<file path="src/rtl/prod_accum_pkg.sv">
// -----------------------------------------------------------------------------
// prod_accum_pkg
//   Shared definitions for the product accumulator that sits behind the 32x32
//   array multiplier. It holds the default widths, the FSM state encodings and
//   the small decode helpers that the accumulator uses.
//
//   Contents:
//     PW_DEF  : default product width (multiplier output c)
//     GW_DEF  : default guard bits above the product width
//     CW_DEF  : default width of the term-count field
//     ST_*    : 2-bit FSM state encodings (legacy-compatible constants)
//     st_busy / st_in_ready / st_out_valid : output decodes from the state
// -----------------------------------------------------------------------------
package prod_accum_pkg;

  localparam int PW_DEF = 64;
  localparam int GW_DEF = 8;
  localparam int CW_DEF = 8;

  localparam logic [1:0] ST_IDLE = 2'd0;
  localparam logic [1:0] ST_ACC  = 2'd1;
  localparam logic [1:0] ST_DONE = 2'd2;

  // Handshake outputs depend on the state register alone, so neither
  // in_valid nor out_ready has a combinational path to an output.
  function automatic logic st_in_ready(input logic [1:0] st);
    return (st == ST_ACC);
  endfunction

  function automatic logic st_out_valid(input logic [1:0] st);
    return (st == ST_DONE);
  endfunction

  function automatic logic st_busy(input logic [1:0] st);
    return (st == ST_ACC) || (st == ST_DONE);
  endfunction

endpackage

</file>
<file path="src/rtl/prod_accum_add.sv">
// -----------------------------------------------------------------------------
// acc_add
//   Combinational width-parameterised unsigned adder used for the running sum.
//   The carry out of the top bit is returned separately so the caller can
//   record a wrap of the accumulator.
//
//   Ports:
//     a    in  W  accumulator operand
//     b    in  W  zero-extended product operand
//     sum  out W  (a + b) mod 2^W
//     cout out 1  carry out of bit W-1
// -----------------------------------------------------------------------------
module acc_add #(
  parameter int W = 72
) (
  input  logic [W-1:0] a,
  input  logic [W-1:0] b,
  output logic [W-1:0] sum,
  output logic         cout
);

  logic [W:0] full;

  assign full = {1'b0, a} + {1'b0, b};
  assign sum  = full[W-1:0];
  assign cout = full[W];

endmodule

</file>
<file path="src/rtl/prod_accum.sv">
// -----------------------------------------------------------------------------
// prod_accum
//   Sequential accumulator downstream of the 32x32 array multiplier. After a
//   start it sums len unsigned products, received over a valid/ready stream,
//   into a guard-extended register and then presents the total over a second
//   valid/ready handshake. Together with the multiplier this is the
//   multiply-accumulate (dot-product) path.
//
//   Parameters:
//     PW  product width (matches the multiplier output)
//     GW  guard bits; the accumulator is PW+GW bits wide
//     CW  width of the term-count field
//
//   Ports:
//     clk        in   1      rising-edge clock
//     rst_n      in   1      synchronous active-low reset
//     start      in   1      begin an accumulation (sampled in IDLE only)
//     len        in   CW     number of products to sum (sampled with start)
//     abort      in   1      synchronous cancel from any state
//     in_valid   in   1      product beat valid
//     in_ready   out  1      product beat accepted when in_valid && in_ready
//     in_prod    in   PW     unsigned product
//     out_valid  out  1      result available
//     out_ready  in   1      result consumed when out_valid && out_ready
//     out_sum    out  PW+GW  accumulated sum modulo 2^(PW+GW)
//     out_ovf    out  1      sticky carry-out seen during this accumulation
//     busy       out  1      high in ACC and DONE
// -----------------------------------------------------------------------------
module prod_accum
  import prod_accum_pkg::*;
#(
  parameter int PW = PW_DEF,
  parameter int GW = GW_DEF,
  parameter int CW = CW_DEF
) (
  input  logic             clk,
  input  logic             rst_n,
  input  logic             start,
  input  logic [CW-1:0]    len,
  input  logic             abort,
  input  logic             in_valid,
  output logic             in_ready,
  input  logic [PW-1:0]    in_prod,
  output logic             out_valid,
  input  logic             out_ready,
  output logic [PW+GW-1:0] out_sum,
  output logic             out_ovf,
  output logic             busy
);

  localparam int AW = PW + GW;

  logic [1:0]    state;
  logic [AW-1:0] acc;
  logic [CW-1:0] cnt;
  logic [CW-1:0] len_q;
  logic          ovf;

  logic [AW-1:0] prod_ext;
  logic [AW-1:0] acc_nxt;
  logic          acc_cout;
  logic [CW-1:0] cnt_nxt;
  logic          beat;

  // Zero-extend the product into the accumulator width. Written as a slice
  // assignment so GW=0 needs no zero-width replication.
  always_comb begin
    prod_ext          = '0;
    prod_ext[PW-1:0]  = in_prod;
  end

  acc_add #(
    .W (AW)
  ) u_add (
    .a    (acc),
    .b    (prod_ext),
    .sum  (acc_nxt),
    .cout (acc_cout)
  );

  assign cnt_nxt = cnt + 1'b1;
  assign beat    = (state == ST_ACC) && in_valid;

  // ---- state / accumulator register stage ----
  // Priority is reset, then abort, then start and the two handshakes. An
  // abort that coincides with an accepted beat discards that beat.
  always_ff @(posedge clk) begin
    if (!rst_n) begin
      state <= ST_IDLE;
      acc   <= '0;
      cnt   <= '0;
      len_q <= '0;
      ovf   <= 1'b0;
    end else if (abort) begin
      state <= ST_IDLE;
      acc   <= '0;
      cnt   <= '0;
      ovf   <= 1'b0;
    end else begin
      unique case (state)
        ST_IDLE: begin
          if (start) begin
            len_q <= len;
            acc   <= '0;
            cnt   <= '0;
            ovf   <= 1'b0;
            // A zero-length request completes immediately with a zero sum.
            state <= (len != '0) ? ST_ACC : ST_DONE;
          end
        end
        ST_ACC: begin
          if (beat) begin
            acc <= acc_nxt;
            ovf <= ovf | acc_cout;
            cnt <= cnt_nxt;
            if (cnt_nxt == len_q) begin
              state <= ST_DONE;
            end
          end
        end
        ST_DONE: begin
          // Sum and overflow stay frozen until the result is taken; start is
          // deliberately not looked at here.
          if (out_ready) begin
            state <= ST_IDLE;
          end
        end
        default: begin
          state <= ST_IDLE;
        end
      endcase
    end
  end

  // ---- output decode (state register only) ----
  assign in_ready  = st_in_ready(state);
  assign out_valid = st_out_valid(state);
  assign busy      = st_busy(state);
  assign out_sum   = acc;
  assign out_ovf   = ovf;

endmodule
</file>
<file path="config.mk">
export PLATFORM = ihp-sg13g2
export DESIGN_NAME = prod_accum
export DESIGN_NICKNAME = d
export VERILOG_FILES = /design/src/rtl/prod_accum_pkg.sv /design/src/rtl/prod_accum_add.sv /design/src/rtl/prod_accum.sv
export SDC_FILE = /design/constraint.sdc
export NUM_CORES = 1
export LEC_CHECK = 0
export BUFFER_PORTS_ARGS = -buffer_cell sg13g2_buf_4
export CAP_MARGIN = 20
export CORE_UTILIZATION = 60
export CTS_CLUSTER_DIAMETER = 150
export DETAILED_ROUTE_END_ITERATION = 10
export PLACE_DENSITY = 0.83
export SETUP_SLACK_MARGIN = 0.3
export SYNTH_ARGS = -nofsm -noshare
export SYNTH_HDL_FRONTEND = slang
export SYNTH_SLANG_ARGS = --single-unit
</file>
<file path="constraint.sdc">
create_clock -name clk -period 3.61 [get_ports clk]
set_input_delay 0.722 -clock clk [delete_from_list [all_inputs] [get_ports clk]]
set_output_delay 0.722 -clock clk [all_outputs]
set_load 0.02 [all_outputs]
</file>
# Word level (Yosys, flattened, before mapping)
# Index checks and enable logic that the tools add are counted.
word_totals:
  elab_cells: 41
  out_inout_bits: 76
  ff_bits: 91
  inputBits: 78
classes:
  muxes: 15
  reduce_logical: 9
  eq_ne: 7
  n_bitwise: 3
  addsub: 2
op_table:
  columns: ["cell", "n"]
  rows:
  - ["2-to-1 mux 72 bit", 2]
  - ["case mux 72 bit (2 select lines)", 1]
  - ["adder 72 x 64 -> 73 bit", 1]
  - ["2-to-1 mux 8 bit", 2]
  - ["case mux 8 bit (2 select lines)", 1]
  - ["2-to-1 mux 2 bit", 5]
  - ["adder 8 x 1 -> 8 bit, second input constant", 1]
  - ["== test 8 bit", 1]
  - ["nonzero test 8 bit", 1]
  - ["inequality test 2 x 1 -> 1 bit, second input constant", 3]
  - ["case mux 2 bit (3 select lines)", 1]
  - ["AND reduction 3 bit", 2]
  - ["AND reduction 4 bit", 1]
  - ["== test 2 x 1 -> 1 bit, second input constant", 1]
  - ["== test 2 bit, second input constant", 1]
  - ["logical NOT 2 bit", 1]
  - ["2-to-1 mux 1 bit", 2]
  - ["inequality test 2 bit, second input constant", 1]
  - ["NOT 1 bit", 2]
  - ["case mux 1 bit (2 select lines)", 1]
  - ["nonzero test 2 bit", 1]
  - ["OR reduction 2 bit", 1]
  - ["logical AND 1 bit", 1]
  - ["logical OR 1 bit", 1]
  - ["OR 1 bit", 1]

# Longest topological paths before layout
# Gate-level depths: netlist (run 1).
logic_depth:
  ltp_word: 5
  mapped_depth: 16

# Modules after synthesis
# A second synthesis (run 1) with hierarchy kept.
hier_totals:
  hier_cells: 1239
  area_unflattened_um2: 15787.2
modules_own_cells:
  columns: ["mod", "seq_area_each_um2", "n_inst", "area_each_um2", "cells_each"]
  rows:
  - ["acc_add", 0.0, 1, 8429.1, 848]
  - ["prod_accum", 4458.0, 1, 7358.1, 391]

# Worst setup path after synthesis (run 1)
# No wires, ideal clock.
synth_timing:
  path_kind: "input to register"
  startpoint: "input port in_prod[27]"
  endpoint: "register acc[71] (netlist: out_sum[71])"
  t_required_ns: 3.488
  stages: 15
  n_path_buf: 3
  path_slack_ns: 0.983
  arrival_time_ns: 2.505
  path_cell_list: "buf_4 > xor2_1 > nand4_1 > nor2_2 > and4_2 > and3_1 > a221oi_1 > buf_4 > nor3_2 > nor4_2 > o21ai_1 > a221oi_1 > buf_4 > nor3_2 > mux2_1"
synth_between:
  elab_chain_cells: 3
synth_lines:
  columns: ["element", "line_no", "rtl"]
  rows:
  - ["start, declared", "prod_accum.sv:43", "input logic [PW-1:0] in_prod,"]
  - ["adder 72 x 64 -> 73 bit", "prod_accum_add.sv:24", "assign full = {1'b0, a} + {1'b0, b};"]
  - ["2-to-1 mux 72 bit", "prod_accum.sv:112", "if (beat) begin"]
  - ["case mux 72 bit (2 select lines)", "prod_accum.sv:100", "unique case (state)"]
  - ["end signal, assigned", "prod_accum.sv:113", "acc <= acc_nxt;"]
  - ["end, declared", "prod_accum.sv:54", "logic [AW-1:0] acc;"]
# Every way passes these cells. The select of a mux whose other input is x is not followed.
# A chain may end at the register's enable or synchronous reset.

# Final worst setup path (run 1)
layout_timing:
  startpoint: "input port in_prod[1]"
  endpoint: "register acc[68] (netlist: out_sum[68])"
# Same word-level chain as after synthesis.

==> results of run 1 <==
-- flip-flops by register name, summed over array words and instances, names as in the netlist --
register and flops:
out_sum 72, state 2, len_q 8, cnt 8, out_ovf 1
-- final cells by class --
class                           count  area (um2)  share of cell area (%)
Tie cell                           91       660.4                   3.297
Clock inverter                      5       27.22                  0.1359
Timing Repair Buffer              218        2693                   13.44
Sequential cell                    91        4458                   22.25
Inverter                           68       370.1                   1.848
Clock buffer                       17       749.3                   3.741
Multi-Input combinational cell   1117       11080                   55.28
-- cell families (layout without fill, tap and decap cells) --
logic type,Yosys count,count (layout),share of synthesized area [%]
buffers and inverters,210,308,9.605
AND/OR/NAND/NOR,612,612,31.57
AO/OA/AOI/OAI,403,403,24.02
multiplexers,10,10,1.056
flip-flops,91,91,25.93
other,1,91,0.04222
XOR/XNOR,92,92,7.769
-- stage by stage --
stage               cells  instance area (um2)
floorplan            1509                17840
global placement     1585                19260
detailed placement   1585                19260
global route         1607                20030
finish               1607                20030
CTS                  1607                20030
-- cell usage after synthesis --
cell type  count  area share, %
buf_1        113            4.8
xnor2_1       49            4.1
buf_2         11           0.58
xor2_1        43            3.6
buf_4          7           0.59
and2_1        50            2.6
inv_1         68            2.2
dfrbpq_1      91             26
nand2_1      102            4.3
o21ai_1      151            8.0
a22oi_1       53            3.3
and4_2         1          0.095
nand2b_1      19            1.0
and4_1         1          0.084
mux2_1        10            1.1
nand3_1       32            1.7
or3_2          3           0.25
a221oi_1      28            2.4
nor4_2         1           0.13
nor4_1        13           0.82
nor2b_1       18           0.95
or3_1         30            2.2
buf_8         11            1.5
a21o_1        55            4.1
and3_1        13           0.96
a21oi_1      111            5.9
nor2_2         1          0.063
or4_1          7           0.59
a21oi_2        5           0.42
nor3_2         2           0.19
nor2_1       180            7.6
nand3b_1      21            1.6
or2_1         22            1.2
tiehi          1          0.042
nand4_1       19            1.2
nor3_1        77            4.1
-- report_power, final --
group	total, mW	switching [mW]	internal [mW]
Clock	1.01	0.339	0.668
Sequential	1.42	0.0246	1.40
Combinational	0.422	0.246	0.176
Total	2.85	0.610	2.24
-- metal layers --
layer | wire, um | track usage (%) | vias to the layer above
Metal1 | - | - | 5236
Metal2 | 19860 | 31.29 | 4661
Metal3 | 17400 | 19.38 | 316
Metal4 | 1627 | 0.1492 | 12
Metal5 | 56 | 0 | -
-- worst min-delay path: stages (launching register included) --
cell and delay [ps]:
dfrbpq_1 190, a22oi_1 70, nor2_1 40
-- worst min-delay path by stage --
stage,start,slack [ps],to,cells past startpoint
floorplan,cnt[7]$_SDFFE_PP0P_,290,cnt[7]$_SDFFE_PP0P_,2
global placement,out_sum[66]$_SDFFE_PP0P_,310,out_sum[66]$_SDFFE_PP0P_,2
detailed placement,cnt[2]$_SDFFE_PP0P_,320,cnt[2]$_SDFFE_PP0P_,2
CTS,cnt[2]$_SDFFE_PP0P_,330,cnt[2]$_SDFFE_PP0P_,2
global route,cnt[2]$_SDFFE_PP0P_,360,cnt[2]$_SDFFE_PP0P_,2
finish,cnt[2]$_SDFFE_PP0P_,330,cnt[2]$_SDFFE_PP0P_,2
==> impl_metrics.toml, run 1 <==
[outcome]
status = "finished with violations"
violations = "fanout limit"

[route]
wirelength_um = 38940
routed-via-count = 10230
remaining_number_of_nets_flagged_by_the_antenna_check_after_routing = 0
route.detailed.vias_per_inst = 6.363
drc = 0
drt-wirelength-per-cell_um = 24.23
drt-initial-drc-count = 700
detailedRoute.firstPassIterationCount = 5

[synthesis]
ys_seq_elements = 91
syn_area_per_cell_um2 = 12.12
count_of_unique_library_cells_instantiated_by_yosys = 36
post_synth_instance_area_mm2 = 0.01719
synth_sequential_area_ratio_pct = 25.93
postSynthCellCount = 1419
synth-warning-count = 1

[setup_path]
critPathTopFamily = "compound AO/OA/AOI/OAI gates"
worst_setup_path_endpoint = "out_sum[68]$_SDFFE_PP0P_"
rr_endpoint = "out_sum[68]$_SDFFE_PP0P_"
crit_cells = 13
slowest_stage = "a221oi_1"
timing.critical_path.arrival_ps = 3080
crit_startpoint = "in_prod[1]"
reg2reg_depth = 12
worstSetupPathType = "input port to flop"
critical_path.startpoint_type = "input port"
cp_common_cell = "a221oi_1"
crit_required_ps = 3790
ff2ff_setup_slack_ps = 910
crit_buf_inv = 1
worstReg2RegStart = "out_sum[22]$_SDFFE_PP0P_"
critical_path.cell_chain = "buf_4 -> nor2_1 -> o21ai_1 -> a221oi_1 -> or2_1 -> a21oi_2 -> a221oi_1 -> nor3_2 -> nor4_2 -> o21ai_1 -> a221oi_1 -> a21o_1 -> a21o_1"
critical_path_peak_fanout = 7
cpPeakStageDelay_ps = 440
crit_path_end_kind = "flop"

[placement]
post-place-ws_ps = 379.0
port_buf_inserts = 153
dp.final_hpwl_um = 31530
gp_congestion = 0.5604

[global_route]
grt_max_degree = 17
first_global_vias = 9760
globalRouteTotalUtil_pct = 12.38
grt_pass1_wl_um = 61640
number_of_antenna_violations_at_the_first_check_in_global_routing = 0
global_route.overflow_total = 0

[run]
timing.max_cap.violations = 0

[final_layout]
num-fill-cells = 1465
number_of_antenna_repair_diodes = 0
most_frequent_standard_cell_in_the_layout_excluding_fill_and_tap_cells = "nor2_1"
nets = 1682
finalCoreUtilization_pct = 71.29
area_growth_syn_to_layout_pct = 16.53
final_cell_mix = "180 x nor2_1, 153 x buf_4, 151 x o21ai_1"
final_layout_size_suffix_gt1_share_pct = 11.39

[timing]
worst_clock_skew_ps = 5.233
final_hold_vios = 0
maxSlewHeadroom_pct = 71.89
report.final.setup_viol = 0
setup_tns_ps = 0
fanout_violations = 1
hold-worst-slack_ps = 332.7
finalCritPeriodShare_pct = 80.23
grt_setup_unrepaired = "false"
fin_crit_ps = 2896
slew_viol_final = 0
max_clock_freq_ghz = 0.3453
layout_setup_ws_ps = 713.7
worst_slew_pin_slew_ps = 704.8

[clocking]
cts_root_buffer = "buf_8"
cts_tree = "done"
post-cts-setup-buffers = 0
clock_net_sink_count = 91
cts-resized-gates = 0
h_tree_level_count = 4
path_clk_slew_ps = 30
cts_buffers = 17
worstSkewPairLatency_ps = 300
hold_buffer_count_at_cts = 0
cts.path.max_buffers = 2

[floorplanning]
die_area_mm2 = 0.04173
nWellTaps = 0
chipWidth_um = 204.3
die-height_um = 204.3
num_io_pins = 154
design.core.area_mm2 = 0.02810
start_util_pct = 61.18
row_count = 44

[pwr]
static-leakage-power_nw = 606.9
power_mw = 2.852
power_density_mw_per_mm2 = 142.3
vdd.ir_drop.worst_mv = 4.798

[worst_hold_path]
min-delay-path-class = "flop to flop"
Note: power is estimated with default switching activity, not from simulation.
==> run 2: changes to the inputs <==
- clock period: 3.61 -> 2.7 ns (I/O delays scaled with it)
==> run 2 against run 1 <==
The run still ends with fanout limit unresolved. Largest cell class unchanged. Cell count grew 3.2%. Cell area grew 2.3%. Critical endpoint is now out_sum[63]$_SDFFE_PP0P_. Clock power grew 33%. Flip-flop and latch count is the same. First-iteration DRC count shrank 0.29%. Routed wire length grew 0.36%. Sequential share of layout area shrank 0.46 points.
==> impl_metrics.toml, run 2 (same netlist as run 1, synthesis figures left out) <==
[clocking]
clock_net_sink_count = 91
worstSkewPairLatency_ps = 300
cts_root_buffer = "buf_8"
hold_buffer_count_at_cts = 0
cts_buffers = 17
cts_tree = "done"
cts.path.max_buffers = 2
path_clk_slew_ps = 30
h_tree_level_count = 4

[timing]
maxSlewHeadroom_pct = 74.05
worst_clock_skew_ps = 4.806
slew_viol_final = 0
grt_setup_unrepaired = "true"
worst_slew_pin_slew_ps = 650.6
fin_crit_ps = 2325
report.final.setup_viol = 0
finalCritPeriodShare_pct = 86.09
max_clock_freq_ghz = 0.4302
setup_tns_ps = 0
fanout_violations = 1
final_hold_vios = 0

[route]
routed-via-count = 10320
routed-wl-metal4_um = 2085
drc = 0
route.detailed.vias_per_inst = 6.222
wirelength_um = 39080
drt-wirelength-per-cell_um = 23.56
remaining_number_of_nets_flagged_by_the_antenna_check_after_routing = 0
metal3_length_um = 17440
route.layer.metal2.wl_um = 19510
detailedRoute.firstPassIterationCount = 5
drt-initial-drc-count = 698

[global_route]
first_global_vias = 9988
grt_pass1_wl_um = 61730
grt_max_degree = 17
globalRouteTotalUtil_pct = 12.38
number_of_antenna_violations_at_the_first_check_in_global_routing = 0
global_route.overflow_total = 0

[final_layout]
final_cell_mix = "176 x nor2_1, 152 x buf_4, 151 x o21ai_1"
layoutNonFillerInstCount = 1659
number_of_antenna_repair_diodes = 0
nets = 1734
final_layout_size_suffix_gt1_share_pct = 12.42
final_cell_area_mm2 = 0.02049
num-fill-cells = 1419
area_growth_syn_to_layout_pct = 19.18
most_frequent_standard_cell_in_the_layout_excluding_fill_and_tap_cells = "nor2_1"
largest_reg_flops = 72

[worst_hold_path]
min-delay-path-class = "flop to flop"
worst_hold_path.num_cells = 2
hold-path-endpoint = "cnt[7]$_SDFFE_PP0P_"
worst_hold_startpoint = "cnt[7]$_SDFFE_PP0P_"

[setup_path]
crit_startpoint = "in_prod[31]"
rr_endpoint = "out_sum[63]$_SDFFE_PP0P_"
ff2ff_setup_slack_ps = 390
worstReg2RegStart = "out_sum[29]$_SDFFE_PP0P_"
critical_path_peak_fanout = 6
crit_required_ps = 2870
crit_path_end_kind = "flop"
reg2reg_depth = 14
critical_path.startpoint_type = "input port"
worstSetupPathType = "input port to flop"
timing.critical_path.arrival_ps = 2500

[floorplanning]
die-height_um = 204.3
chipWidth_um = 204.3
nWellTaps = 0
row_count = 44
design.core.area_mm2 = 0.02810
start_util_pct = 61.18
num_io_pins = 154
die_area_mm2 = 0.04173

[placement]
placed_area_mm2 = 0.01944
port_buf_inserts = 153
gp_congestion = 0.5405
dp.final_hpwl_um = 31060
dpl.cell_count = 1609

[outcome]
status = "finished with violations"
violations = "fanout limit"

[pwr]
power_mw = 3.823
static-leakage-power_nw = 590.9
power_density_mw_per_mm2 = 186.6
vdd.ir_drop.worst_mv = 4.478

[run]
timing.max_cap.violations = 0
==> run 2: worst max path at each step <==
stage / to / slack [ps]
after detailed placement: out_sum[71]$_SDFFE_PP0P_ / 20
after CTS: out_sum[71]$_SDFFE_PP0P_ / 320
final: out_sum[63]$_SDFFE_PP0P_ / 380
after global routing: out_sum[63]$_SDFFE_PP0P_ / 250
after floorplan: out_sum[71]$_SDFFE_PP0P_ / 290
after global placement: out_sum[67]$_SDFFE_PP0P_ / 70
==> run 2: per-layer routing <==
layer,part of all wire [%],vias to the layer above,GRT usage (%)
Metal5,0.12,-,0
Metal4,5.3,7,0.1918
Metal1,-,5347,-
Metal3,45,350,19.62
Metal2,50,4619,30.91
==> run 2: area by class of cell <==
type                       count  area, um2  area share (%)
inverter                      68      370.1           1.807
multi-input combinational   1117      11120           54.26
tie                           91      660.4           3.224
sequential                    91       4465           21.79
clock buffer                  17      749.3           3.657
timing repair buffer         270       3099           15.13
clock inverter                 5      27.22          0.1328
==> run 2: timing repair <==
| item | in CTS | in global routing |
|---|---|---|
| endpoints found under the setup margin | 1 | 18 |
| gates resized for setup | 0 | 16 |
| setup buffers | 0 | 28 |
| gates cloned | 0 | 0 |
| pin swaps | 1 | 25 |
==> run 2: report_power, final <==
group          switching [mW]  total [mW]  internal (mW)
logic                   0.330       0.577          0.247
clock network           0.451        1.34          0.893
registers              0.0325        1.90           1.87
total                   0.813        3.82           3.01
==> run 2: per-stage QoR <==
| stage | setup slack (ps) | util (%) | hold slack [ps] |
|---|---|---|---|
| final | 375.5 | 72.91 | 325.2 |
| after global routing | 248.8 | 72.91 | 348.5 |
| after CTS | 315.5 | 71.95 | 326.0 |
| after detailed placement | 16.94 | 69.18 | 316.6 |
| after global placement | 72.44 | 69.18 | 316.2 |
| after floorplan | 294.4 | - | 287.2 |
==> run 2: worst max-delay path: stages <==
cell and delay (ps):
buf_4 90, xor2_1 120, buf_1 120, nand4_1 150, or3_1 200, or3_1 150, or3_1 130, o21ai_1 50
buf_2 120, o21ai_1 90, nand4_1 70, buf_2 120, nand3_1 90, a221oi_1 240, a21o_1 140, nand4_1 80
==> run 3: changes to the inputs <==
- ABC_AREA: unset -> 1
- CORE_UTILIZATION: 60 -> 59
- PLACE_DENSITY: 0.83 -> 0.84
- SETUP_SLACK_MARGIN: 0.3 -> unset
- SYNTH_HIERARCHICAL: unset -> 1
==> run 3 against run 2 <==
The run ends with fanout limit, setup timing unresolved. Routed wire length fell by 10%. Flip-flop and latch count unchanged. Die area is 14% lower. Utilization up 9.0 points. Total power is 5.3% lower. Cell count decreased by 2.2%. Setup slack got worse by 730 ps. Cell area fell by 7.1%. Global-route usage up 0.86 points. Sequential share of layout area rose by 1.6 points. Non-clock buffer count is 57 higher. Clock-buffer cell count unchanged. Critical endpoint is now out_sum[59]$_SDFFE_PP0P_. Highest routed layer unchanged.
==> impl_metrics.toml, run 3 <==
[outcome]
violations = "fanout limit, setup timing"
status = "finished with violations"

[synthesis]
combinational_family_with_the_most_area_after_synthesis = "simple AND/OR/NAND/NOR gates"
count_of_unique_library_cells_instantiated_by_yosys = 32
synth_sequential_area_ratio_pct = 31.82
postSynth.topFlopCell = "dfrbpq_1"
synth-warning-count = 4
yosys.area_share.xor_xnor_pct = 8.080
synth_simple_gate_area_share_pct = 36.45
syn_area_per_cell_um2 = 11.69
post-synth-top-area-fraction_pct = 31.82
postSynthCellCount = 1199
post_synth_mux_area_share_pct = 0
synth_most_common_cell = "nor2_1"
netlist_top_cells_count = "237 x nor2_1, 155 x nand2_1, 150 x inv_1"
post_synth_instance_area_mm2 = 0.01401
synth.largest_area_cell = "dfrbpq_1"
ys_seq_elements = 91
synth-compound-area-share_pct = 15.92
synth_top_cells_by_area = "dfrbpq_1 32%, nor2_1 12%, nand2_1 8.0%, a21oi_1 7.4%, xnor2_1 6.9%"

[setup_path]
cp_common_cell = "nand2_2"
crit_buf_inv = 3
crit_required_ps = 2880
slowest_stage = "nand3_1"
critPathTopFamily = "simple AND/OR/NAND/NOR gates"
worstSetupPathType = "input port to flop"
critical_path_peak_fanout = 2
critical_path.startpoint_type = "input port"
timing.critical_path.arrival_ps = 3240
crit_path_end_kind = "flop"
cpPeakStageDelay_ps = 130

[timing]
worst_slew_pin_slew_ps = 310.2
setup_tns_ps = -6822
report.final.setup_viol = 35
max_clock_freq_ghz = 0.3273
final_hold_vios = 0
slew_viol_final = 0
finalCritPeriodShare_pct = 113.1
fin_crit_ps = 3055
maxSlewHeadroom_pct = 87.63
fanout_violations = 1
layout_setup_ws_ps = -354.9
grt_setup_unrepaired = "true"
worst_clock_skew_ps = 10.32

[pwr]
internal-power_mw = 2.915
share_of_power_burned_in_combinational_logic_pct = 11.7
netSwitchingFraction_pct = 19.46
power_density_mw_per_mm2 = 190.2
vdd.ir_drop.worst_mv = 7.225
clkPwrFrac_pct = 36.8
p_seq_share_pct = 51.5
static-leakage-power_nw = 406.7
netSwitchingPower_uw = 704.2

[route]
routed-via-count = 9242
drc = 0
route.detailed.vias_per_inst = 5.694
remaining_number_of_nets_flagged_by_the_antenna_check_after_routing = 0
detailedRoute.firstPassIterationCount = 5
drt-wirelength-per-cell_um = 21.65
drt-initial-drc-count = 653
wirelength_um = 35140

[placement]
gp_congestion = 0.5416
dp.final_hpwl_um = 24990
port_buf_inserts = 153

[worst_hold_path]
min-delay-path-class = "flop to flop"

[global_route]
number_of_antenna_violations_at_the_first_check_in_global_routing = 0
grt_pass1_wl_um = 56230
grt_max_degree = 17
first_global_vias = 8889
global_route.overflow_total = 0
globalRouteTotalUtil_pct = 13.24

[floorplanning]
start_util_pct = 60.34
chipWidth_um = 189.1
nWellTaps = 0
design.core.area_mm2 = 0.02322
num_io_pins = 154
die-height_um = 189.1
row_count = 40
die_area_mm2 = 0.03577

[clocking]
clock_net_sink_count = 91
cts.path.max_buffers = 2
cts_tree = "done"
path_clk_slew_ps = 30
h_tree_level_count = 4
cts_root_buffer = "buf_8"
worstSkewPairLatency_ps = 310
cts_buffers = 17

[final_layout]
num-fill-cells = 978
final_layout_size_suffix_gt1_share_pct = 19.29
largest_reg_flops = 72
area_growth_syn_to_layout_pct = 35.78
sequential_cell_area_mm2 = 0.004460
most_frequent_standard_cell_in_the_layout_excluding_fill_and_tap_cells = "nor2_1"
final_cell_mix = "236 x nor2_1, 155 x inv_1, 153 x buf_4"
multi_input_area_mm2 = 0.008571
nets = 1698
number_of_antenna_repair_diodes = 0
finalCoreUtilization_pct = 81.94

[run]
timing.max_cap.violations = 0
run 3: cell types whose count changed after synthesis, moves of 32 or more:
cell and delta:
nand2_1 +53, nor2b_1 +37, buf_1 -90, a21o_1 -52, nor3_1 -70, inv_1 +82, and2_1 -36, nor2_1 +57
xor2_1 -32, nand2_2 +81, o21ai_1 -123
run 3: routing by layer:
layer | track usage [%] | share of wire [%] | wire length (um) | vias up
Metal5 | 0 | 0.011 | 4 | -
Metal2 | 34.47 | 51 | 17880 | 4096
Metal4 | 1.524 | 9.0 | 3173 | 4
Metal3 | 18.93 | 40 | 14080 | 489
Metal1 | - | - | - | 4653
run 3: worst paths after layout:
kind              slack (ps)               startpoint                        to  depth (start not counted)
hold / removal           300    len_q[6]$_SDFFE_PN0P_     len_q[6]$_SDFFE_PN0P_                          2
hold reg to reg          300    len_q[6]$_SDFFE_PN0P_     len_q[6]$_SDFFE_PN0P_                          2
setup / recovery        -350               in_prod[1]  out_sum[59]$_SDFFE_PP0P_                         42
setup reg to reg        -280  out_sum[2]$_SDFFE_PP0P_  out_sum[59]$_SDFFE_PP0P_                         42
run 3: kinds of logic after synthesis:
logic type | Yosys count
and+or+nand+nor | 620
AOI/OAI and AO/OA | 227
buffers and inverters | 181
DFF | 91
xor gates and xnor gates | 78
other | 2
run 3: per-stage QoR:
step / total power [mW] / worst slack (ps) / instance area (um2) / hold WS (ps) / std cells
after floorplan: 2.121 / -158.6 / 14780 / 275.4 / 1304
after global placement: 2.263 / -430.3 / 17450 / 286.5 / 1522
after detailed placement: 2.272 / -532.7 / 17450 / 290.0 / 1522
after CTS: 3.612 / -139.3 / 19080 / 298.6 / 1650
after global routing: 3.736 / -501.8 / 19030 / 309.8 / 1623
final: 3.620 / -354.9 / 19030 / 298.5 / 1623
run 3: timing repair:
| action | in CTS | in global routing |
|---|---|---|
| setup buffers | 109 | 21 |
| hold buffers | 0 | 0 |
| setup endpoints to repair | 24 | 45 |
| pin swaps | 6 | 10 |
| resized for setup | 20 | 33 |
run 3: layout make-up:
| cell class | instances | area share (%) |
|---|---|---|
| Clock buffer | 17 | 3.938 |
| Clock inverter | 5 | 0.1430 |
| Inverter | 151 | 4.329 |
| Multi-Input combinational cell | 925 | 45.04 |
| Sequential cell | 91 | 23.44 |
| Tie cell | 107 | 4.081 |
| Timing Repair Buffer | 327 | 19.03 |
run 3: worst reg2reg max path, delay by kind of cell, from the launching register on:
kind / cells / stage delay (ps)
compound gates: 2 / 120
xor+xnor: 1 / 90
simple gates: 35 / 2100
buf+inv: 4 / 360
flops: 1 / 200
run 3: power by group through the flow:
stage / clock network, mW / logic [mW] / registers (mW)
3_5_place_dp: 0 / 0.392 / 1.88
4_1_cts: 1.34 / 0.405 / 1.86
5_1_grt: 1.41 / 0.467 / 1.86
6_report: 1.33 / 0.423 / 1.86
2_1_floorplan: 0 / 0.238 / 1.88
3_3_place_gp: 0 / 0.384 / 1.88
